## config.mk

```make
export PLATFORM = asap7
export DESIGN_NAME = sdram_arbiter
export DESIGN_NICKNAME = d
export VERILOG_FILES = /design/src/rtl/sdram_arbiter.sv
export SDC_FILE = /design/constraint.sdc
export NUM_CORES = 1
export LEC_CHECK = 0
export ABC_AREA = 1
export BUFFER_PORTS_ARGS = -buffer_cell BUFx3_ASAP7_75t_R
export CORE_MARGIN = 1
export CORE_UTILIZATION = 51
export CORNER = BC
export CTS_CLUSTER_DIAMETER = 8
export DETAILED_ROUTE_END_ITERATION = 8
export PLACE_DENSITY = 0.91
export RECOVER_POWER = 25
export SLEW_MARGIN = 20
export SYNTH_ARGS = -nofsm -noshare
export SYNTH_HDL_FRONTEND = slang
export SYNTH_SLANG_ARGS = --single-unit
```

## constraint.sdc

```tcl
# times in ps, capacitances in fF
create_clock -name clk -period 270 [get_ports clk]
set_clock_uncertainty 5 [all_clocks]
set_input_delay 81 -clock clk [delete_from_list [all_inputs] [get_ports clk]]
set_output_delay 81 -clock clk [all_outputs]
set_load 5 [all_outputs]
```

## src/rtl/sdram_arbiter.sv

```systemverilog
// Two-port arbiter/sequencer in front of the single-port SDRAM controller.
// Port 0 is load/store, port 1 is instruction fetch; a watchdog aborts stuck transactions.
module sdram_arbiter #(
  parameter int unsigned RR      = 1,
  parameter int unsigned TIMEOUT = 63
) (
  input  logic        clk,
  input  logic        rst,
  input  logic        p0_req,
  input  logic        p0_we,
  input  logic [22:0] p0_addr,
  input  logic        p0_odd,
  input  logic [1:0]  p0_width,
  input  logic [31:0] p0_wdata,
  output logic        p0_done,
  input  logic        p1_req,
  input  logic        p1_we,
  input  logic [22:0] p1_addr,
  input  logic        p1_odd,
  input  logic [1:0]  p1_width,
  input  logic [31:0] p1_wdata,
  output logic        p1_done,
  output logic [31:0] rdata,
  output logic        busy,
  output logic        err,
  output logic        sd_enable,
  output logic [22:0] sd_addr,
  output logic        sd_odd,
  output logic        sd_write,
  output logic [1:0]  sd_width,
  output logic [31:0] sd_wdata,
  input  logic        sd_ready,
  input  logic [31:0] sd_rdata
);

  typedef enum logic [1:0] {IDLE, REQ, BUSY} state_e;

  localparam logic [5:0] TO = 6'(TIMEOUT);

  state_e      state_q, state_d;
  logic        enable_q, enable_d;
  logic [22:0] addr_q, addr_d;
  logic        odd_q, odd_d;
  logic        write_q, write_d;
  logic [1:0]  width_q, width_d;
  logic [31:0] wdata_q, wdata_d;
  logic [31:0] rdata_q, rdata_d;
  logic        done0_q, done0_d;
  logic        done1_q, done1_d;
  logic        err_q, err_d;
  logic [5:0]  cnt_q, cnt_d;
  logic        last_q, last_d;
  logic        gnt_q, gnt_d;
  logic        win;

  // Winning port index; only meaningful when at least one req is high.
  always_comb begin
    if (p0_req && p1_req) win = (RR != 0) ? ~last_q : 1'b0;
    else                  win = ~p0_req;
  end

  always_comb begin
    state_d  = state_q;
    enable_d = enable_q;
    addr_d   = addr_q;
    odd_d    = odd_q;
    write_d  = write_q;
    width_d  = width_q;
    wdata_d  = wdata_q;
    rdata_d  = rdata_q;
    done0_d  = 1'b0;
    done1_d  = 1'b0;
    err_d    = err_q;
    cnt_d    = cnt_q;
    last_d   = last_q;
    gnt_d    = gnt_q;
    case (state_q)
      IDLE: begin
        // The done check leaves a one-cycle bubble after every completion.
        if (sd_ready && (p0_req || p1_req) && !done0_q && !done1_q) begin
          addr_d   = win ? p1_addr  : p0_addr;
          odd_d    = win ? p1_odd   : p0_odd;
          write_d  = win ? p1_we    : p0_we;
          width_d  = win ? p1_width : p0_width;
          wdata_d  = win ? p1_wdata : p0_wdata;
          gnt_d    = win;
          last_d   = win;
          enable_d = 1'b1;
          cnt_d    = '0;
          state_d  = REQ;
        end
      end
      REQ, BUSY: begin
        cnt_d = cnt_q + 6'd1;
        if (state_q == BUSY && sd_ready) begin
          done0_d = ~gnt_q;
          done1_d = gnt_q;
          if (!write_q) rdata_d = sd_rdata;
          state_d = IDLE;
        end else if (cnt_d == TO) begin
          err_d    = 1'b1;
          enable_d = 1'b0;
          rdata_d  = '0;
          done0_d  = ~gnt_q;
          done1_d  = gnt_q;
          state_d  = IDLE;
        end else if (state_q == REQ && !sd_ready) begin
          enable_d = 1'b0;
          state_d  = BUSY;
        end
      end
      default: state_d = IDLE;
    endcase
  end

  always_ff @(posedge clk) begin
    if (rst) begin
      state_q  <= IDLE;
      enable_q <= 1'b0;
      addr_q   <= '0;
      odd_q    <= 1'b0;
      write_q  <= 1'b0;
      width_q  <= '0;
      wdata_q  <= '0;
      rdata_q  <= '0;
      done0_q  <= 1'b0;
      done1_q  <= 1'b0;
      err_q    <= 1'b0;
      cnt_q    <= '0;
      last_q   <= 1'b1;
      gnt_q    <= 1'b0;
    end else begin
      state_q  <= state_d;
      enable_q <= enable_d;
      addr_q   <= addr_d;
      odd_q    <= odd_d;
      write_q  <= write_d;
      width_q  <= width_d;
      wdata_q  <= wdata_d;
      rdata_q  <= rdata_d;
      done0_q  <= done0_d;
      done1_q  <= done1_d;
      err_q    <= err_d;
      cnt_q    <= cnt_d;
      last_q   <= last_d;
      gnt_q    <= gnt_d;
    end
  end

  assign p0_done   = done0_q;
  assign p1_done   = done1_q;
  assign rdata     = rdata_q;
  assign busy      = (state_q != IDLE);
  assign err       = err_q;
  assign sd_enable = enable_q;
  assign sd_addr   = addr_q;
  assign sd_odd    = odd_q;
  assign sd_write  = write_q;
  assign sd_width  = width_q;
  assign sd_wdata  = wdata_q;

endmodule

```

==> impl_metrics.sql, run 1 <==
INSERT INTO impl_metrics (metric_group, metric, value, unit) VALUES
('status', 'result_of_the_run', 'complete, no violations', ''),
('sta', 'fin_crit', '245.4', 'ps'),
('logic_synthesis', 'seq_area_frac_synth', '36.82', '%'),
('min_path', 'holdCritPathClass', 'register to register', ''),
('logic_synthesis', 'yosys.area.top_type_share', '36.82', '%'),
('sta', 'setup_viol', '0', ''),
('global_routing', 'grt_overflow', '0', ''),
('logic_synthesis', 'synthTopCellsByCount', 'INVx1_ASAP7_75t_R, DFFHQNx1_ASAP7_75t_R, NAND2x1_ASAP7_75t_R, NOR2x1_ASAP7_75t_R, AO21x1_ASAP7_75t_R', ''),
('logic_synthesis', 'yosysMostFrequentCell', 'INVx1_ASAP7_75t_R', ''),
('route', 'm4_length', '350', 'um'),
('route', 'avgViaCountPerCell', '6.148', ''),
('final_layout', 'multiInputGateArea', '39.60', 'um^2'),
('floorplanning', 'io-pin-count', '251', ''),
('final_layout', 'antennaDiodeCount', '0', ''),
('placed_design', 'finalWeightedCongestion', '0.5621', ''),
('clock_tree', 'post_cts_hold_buffer_count', '0', ''),
('logic_synthesis', 'syn-num-nets', '874', ''),
('critical_path', 'critPathKind', 'register to output pin', ''),
('critical_path', 'critical_path.max_fanout', '4', ''),
('logic_synthesis', 'synth_warnings', '1', ''),
('final_layout', 'instances_no_fill', '1046', ''),
('logic_synthesis', 'netlist-cell-type-count', '26', ''),
('clock_tree', 'cts-root-to-sink-buffers', '2', ''),
('critical_path', 'arrival', '159', 'ps'),
('clock_tree', 'htree_num_levels', '3', ''),
('clock_tree', 'clockRootBuffer', 'BUFx4_ASAP7_75t_R', ''),
('sta', 'worst_slew_pin_slew', '109.0', 'ps'),
('logic_synthesis', 'post_synth.cell_area_avg', '0.1157', 'um^2'),
('route', 'antenna_left', '0', ''),
('power', 'vdd_ir_drop_max', '6448', 'uV'),
('critical_path', 'endpoint_kind_of_the_worst_setup_timing_path', 'output pin', ''),
('floorplanning', 'dieWidth', '14.77', 'um'),
('placed_design', 'dp.cells', '1030', ''),
('critical_path', 'cp-startpoint', 'state_q[0]', ''),
('final_layout', 'area.sequential', '30.62', 'um^2'),
('clock_tree', 'clk_transition_reported_paths', '26', 'ps'),
('floorplanning', 'core.rowCount', '46', ''),
('final_layout', 'finalNetCount', '1104', ''),
('logic_synthesis', 'synth_top_flop_cell', 'DFFHQNx1_ASAP7_75t_R', ''),
('floorplanning', 'coreArea', '157.6', 'um^2'),
('final_layout', 'final_layout_size_suffix_gt1_share', '38.36', '%'),
('floorplanning', 'initial_utilization', '52.77', '%'),
('clock_tree', 'tritoncts', 'built', ''),
('logic_synthesis', 'synthArstFlopShare', '0', '%'),
('route', 'drt_drc_violations_left', '0', ''),
('route', 'post_detailed_route_wirelength_per_cell', '1.730', 'um'),
('route', 'drt_iter0_markers', '142', ''),
('final_layout', 'layout.core_utilization', '67.96', '%'),
('global_routing', 'grt_max_degree', '47', ''),
('min_path', 'holdCritStartpoint', 'gnt_q', ''),
('power', 'power_density', '17060', 'nW/um^2'),
('clock_tree', 'cts.repair.resized', '0', ''),
('sta', 'slew_headroom', '65.94', '%'),
('sta', 'layout_worst_path_cycle_share', '90.88', '%'),
('critical_path', 'setup.reg_to_reg.worst_slack', '34', 'ps'),
('floorplanning', 'fp.dieArea', '218.1', 'um^2'),
('global_routing', 'global_route_wire_length_before_repair', '2.841', 'mm'),
('sta', 'fin_setup_tns', '0', 'ps'),
('sta', 'hold-worst-slack', '32.58', 'ps'),
('global_routing', 'grt_pass1_vias', '6197', ''),
('critical_path', 'timing.critical_path.required', '184', 'ps'),
('sta', 'fmax', '4.075', 'GHz'),
('floorplanning', 'chipHeight', '14.77', 'um'),
('sta', 'final-max-slew-violation-count', '0', ''),
('route', 'highest-signal-layer', 'M5', ''),
('route', 'detail_route.wirelength', '1.810', 'mm'),
('final_layout', 'fill_cells', '821', ''),
('logic_synthesis', 'post-synth-top-area-cell', 'DFFHQNx1_ASAP7_75t_R', ''),
('global_routing', 'grt_util_all_layers', '10.17', '%'),
('placed_design', 'portBuffers', '250', ''),
('route', 'drt_pass1_iterations', '2', '');
==> stage by stage <==
step | cell area, um^2 | setup slack (ps)
6_report | 107.1 | 24.62
3_5_place_dp | 104.3 | 24.99
2_1_floorplan | 83.16 | 51.62
3_3_place_gp | 104.3 | 28.40
5_1_grt | 107.1 | 20.46
4_1_cts | 107.3 | 26.60
==> registers in the layout, summed over array words and instances (netlist names), 2 cells and up <==
register	count
cnt_q	6
sd_addr	23
sd_wdata	32
rdata	32
sd_width	2
state_q	2
==> critical path, stage by stage (launching register included) <==
cell and delay (ps):
DFFHQNx1_ASAP7_75t_R 54, AND2x2_ASAP7_75t_R 23, INVx1_ASAP7_75t_R 10, BUFx3_ASAP7_75t_R 19
==> power by group <==
| part | internal (mW) | switching (mW) | total (mW) |
|---|---|---|---|
| combinational | 0.278 | 0.353 | 0.631 |
| sequential | 0.678 | 0.0348 | 0.713 |
| clock | 0.264 | 0.221 | 0.484 |
==> logic make-up after synthesis <==
| family | after synthesis | synth area share, % |
|---|---|---|
| DFF | 105 | 36.82 |
| AOI/OAI and AO/OA | 209 | 26.91 |
| buffers and inverters | 216 | 15.45 |
| xor gates and xnor gates | 3 | 0.5785 |
| and+or+nand+nor | 186 | 20.25 |
==> layout make-up <==
| cell class | instances | area share, % |
|---|---|---|
| inverter | 170 | 7.078 |
| clock inverter | 3 | 0.5172 |
| clock buffer | 13 | 2.300 |
| multi-input combinational | 398 | 36.97 |
| sequential | 105 | 28.58 |
| tap | 92 | 2.504 |
| timing repair buffer | 265 | 22.05 |
==> final timing paths <==
path | endpoint | cells past startpoint
min | p1_done | 1
max | busy | 3
max reg2reg | sd_odd | 6
min reg2reg | p1_done | 1
==> metal layers <==
| metal | global-route usage [%] | up-vias |
|---|---|---|
| M1 | - | 2684 |
| M2 | 20.20 | 3160 |
| M3 | 18.09 | 469 |
| M4 | 7.914 | 118 |
| M5 | 4.247 | 0 |
| M6 | 0 | 0 |
| M7 | 0 | - |
==> cell usage in the layout, fill, tap and decap left out <==
cell type,n
BUFx12_ASAP7_75t_R,1
AOI21x1_ASAP7_75t_R,40
NAND2x1_ASAP7_75t_R,97
BUFx2_ASAP7_75t_R,2
BUFx3_ASAP7_75t_R,255
CKINVDCx6p67_ASAP7_75t_R,1
OA21x2_ASAP7_75t_R,7
BUFx6f_ASAP7_75t_R,8
XOR2x2_ASAP7_75t_R,3
OAI21x1_ASAP7_75t_R,36
AND3x1_ASAP7_75t_R,1
INVx2_ASAP7_75t_R,3
INVx1_ASAP7_75t_R,166
INVx8_ASAP7_75t_R,1
DFFHQNx1_ASAP7_75t_R,105
AND4x2_ASAP7_75t_R,1
AO21x2_ASAP7_75t_R,1
AO21x1_ASAP7_75t_R,64
OA211x2_ASAP7_75t_R,59
NAND3x1_ASAP7_75t_R,4
AO32x1_ASAP7_75t_R,2
BUFx24_ASAP7_75t_R,3
NOR2x1_ASAP7_75t_R,72
INVx5_ASAP7_75t_R,2
BUFx4_ASAP7_75t_R,9
AND2x2_ASAP7_75t_R,9
NAND2x2_ASAP7_75t_R,1
NOR3x1_ASAP7_75t_R,1
No activity file was read; power rests on OpenSTA's default activity.
==> run 2: changes to the inputs <==
BUFFER_PORTS_ARGS = -buffer_cell BUFx2_ASAP7_75t_R   (was -buffer_cell BUFx3_ASAP7_75t_R)
CORE_MARGIN = 1.2   (was 1)
==> run 2 against run 1 <==
Final cell count shrank 0.19%. Clock power shrank 26%. Maximum frequency grew 0.53%. Largest cell class unchanged. Utilization shrank 2.8 points. Die area grew 5.5%. Via count grew 0.34%. Cell area shrank 4.1%.
==> impl_metrics.sql, run 2 (same netlist as run 1, synthesis figures left out) <==
INSERT INTO impl_metrics (metric_group, metric, value, unit) VALUES
('status', 'result_of_the_run', 'complete, no violations', ''),
('sta', 'layout_worst_path_cycle_share', '90.40', '%'),
('global_routing', 'grt_pass1_vias', '6216', ''),
('final_layout', 'instances_no_fill', '1044', ''),
('route', 'drt_drc_violations_left', '0', ''),
('placed_design', 'portBuffers', '250', ''),
('floorplanning', 'coreArea', '157.6', 'um^2'),
('route', 'antenna_left', '0', ''),
('clock_tree', 'post_cts_hold_buffer_count', '0', ''),
('final_layout', 'final_cell_mix', 'BUFx2_ASAP7_75t_R, INVx1_ASAP7_75t_R, DFFHQNx1_ASAP7_75t_R', ''),
('power', 'power.share.switching', '37.01', '%'),
('final_layout', 'finalNetCount', '1102', ''),
('global_routing', 'grt_overflow', '0', ''),
('critical_path', 'endpoint_kind_of_the_worst_setup_timing_path', 'output pin', ''),
('placed_design', 'finalWeightedCongestion', '0.5741', ''),
('power', 'pwr-share-comb', '35.6', '%'),
('sta', 'fmax', '4.097', 'GHz'),
('power', 'total_leakage_power', '62.03', 'nW'),
('clock_tree', 'cts.repair.resized', '0', ''),
('sta', 'final-max-slew-violation-count', '0', ''),
('sta', 'worst_slew_pin_slew', '123.8', 'ps'),
('clock_tree', 'cts-root-to-sink-buffers', '2', ''),
('power', 'p_switching', '0.6152', 'mW'),
('power', 'power_density', '16180', 'nW/um^2'),
('route', 'drt_iter0_markers', '137', ''),
('min_path', 'holdCritPathClass', 'register to register', ''),
('placed_design', 'dp_slack', '23.84', 'ps'),
('power', 'p_seq_share', '42.8', '%'),
('flow_run', 'drv.max_cap_violation_count', '0', ''),
('route', 'drt_pass1_iterations', '3', ''),
('sta', 'hold_violations', '0', ''),
('clock_tree', 'postCtsSetupBuffers', '0', ''),
('critical_path', 'critPathKind', 'register to output pin', ''),
('floorplanning', 'chipHeight', '15.17', 'um'),
('floorplanning', 'dieWidth', '15.17', 'um'),
('clock_tree', 'cts_num_sinks', '105', ''),
('final_layout', 'most_common_cell_after_layout_fill_and_taps_aside', 'BUFx2_ASAP7_75t_R', ''),
('sta', 'fin_crit', '244.1', 'ps'),
('placed_design', 'detailedPlacementHpwl', '1.443', 'mm'),
('global_routing', 'grt_util_all_layers', '9.702', '%'),
('clock_tree', 'cts_made_buffers', '9', ''),
('floorplanning', 'fp.dieArea', '230.1', 'um^2'),
('final_layout', 'area_growth', '23.53', '%'),
('route', 'vias', '6453', ''),
('sta', 'setup_viol', '0', ''),
('route', 'avgViaCountPerCell', '6.181', ''),
('floorplanning', 'core.rowCount', '46', ''),
('final_layout', 'antennaDiodeCount', '0', ''),
('final_layout', 'final_cell_area', '102.7', 'um^2'),
('power', 'pwr-share-clk', '21.5', '%'),
('sta', 'setup_repair_after_global_routing_missed_its_margin', 'false', ''),
('route', 'detail_route.wirelength', '1.829', 'mm'),
('clock_tree', 'tritoncts', 'built', ''),
('floorplanning', 'initial_utilization', '52.77', '%'),
('global_routing', 'global_route_wire_length_before_repair', '2.904', 'mm'),
('final_layout', 'final_layout_size_suffix_gt1_share', '38.24', '%'),
('sta', 'setup_ws', '25.91', 'ps'),
('route', 'post_detailed_route_wirelength_per_cell', '1.752', 'um'),
('floorplanning', 'io-pin-count', '251', ''),
('clock_tree', 'clk-insertion-delay-late', '50', 'ps'),
('critical_path', 'critical_path.max_fanout', '4', ''),
('clock_tree', 'clk_transition_reported_paths', '25', 'ps'),
('power', 'vdd_ir_drop_max', '4401', 'uV'),
('placed_design', 'dp.cells', '1028', ''),
('power', 'internal', '1.047', 'mW'),
('critical_path', 'timing.critical_path.from_type', 'register', ''),
('critical_path', 'timing.critical_path.required', '184', 'ps'),
('clock_tree', 'htree_num_levels', '3', ''),
('critical_path', 'arrival', '158', 'ps'),
('global_routing', 'grt_max_degree', '50', ''),
('sta', 'slew_headroom', '61.31', '%'),
('sta', 'fin_setup_tns', '0', 'ps'),
('clock_tree', 'clockRootBuffer', 'BUFx4_ASAP7_75t_R', ''),
('placed_design', 'post_dp_cell_area', '100.7', 'um^2');
==> run 2: power groups by stage <==
stage | sequential, mW | combinational (mW) | clock [mW]
after floorplan | 0.732 | 0.485 | 0
after global placement | 0.736 | 0.591 | 0
after detailed placement | 0.736 | 0.596 | 0
after CTS | 0.713 | 0.597 | 0.360
after global routing | 0.716 | 0.618 | 0.378
final | 0.712 | 0.592 | 0.358
==> run 2: worst max-delay path, cell delays in order, from the launching register on <==
cell                  delay [ps]
DFFHQNx1_ASAP7_75t_R          53
AND2x2_ASAP7_75t_R            22
INVx1_ASAP7_75t_R              9
BUFx2_ASAP7_75t_R             21
==> run 2: path summary, 6_finish.rpt <==
path | startpoint | to | slack [ps] | cells past startpoint
worst max-delay path | state_q[0] | busy | 26 | 3
worst min-delay path | gnt_q | p1_done | 32 | 1
worst max register to register | state_q[0] | sd_wdata[6] | 38 | 6
worst min register to register | gnt_q | p1_done | 32 | 1
==> run 2: through the flow <==
step / hold WS [ps] / total power [mW] / utilization (%)
floorplan: 30.75 / 1.217 / -
global placement: 31.27 / 1.327 / 63.88
detailed placement: 31.63 / 1.332 / 63.88
CTS: 32.45 / 1.670 / 65.29
global route: 33.59 / 1.712 / 65.18
finish: 32.15 / 1.662 / 65.18
==> run 2: area by class of cell <==
type	count	area [um^2]
clock buffer	10	1.152
fill	805	54.88
multi-input combinational	398	39.60
clock inverter	6	1.079
sequential	105	30.62
timing repair buffer	263	20.02
tap	92	2.683
inverter	170	7.582
==> run 2: metal layers <==
metal  GRT usage, %  wire length, um  vias to the layer above
M1                -                -                     2680
M2            20.64              628                     3193
M3            16.55              732                      465
M4            6.788              345                      115
M5            4.208              123                        0
M6                0                0                        0
M7                0                0                        -
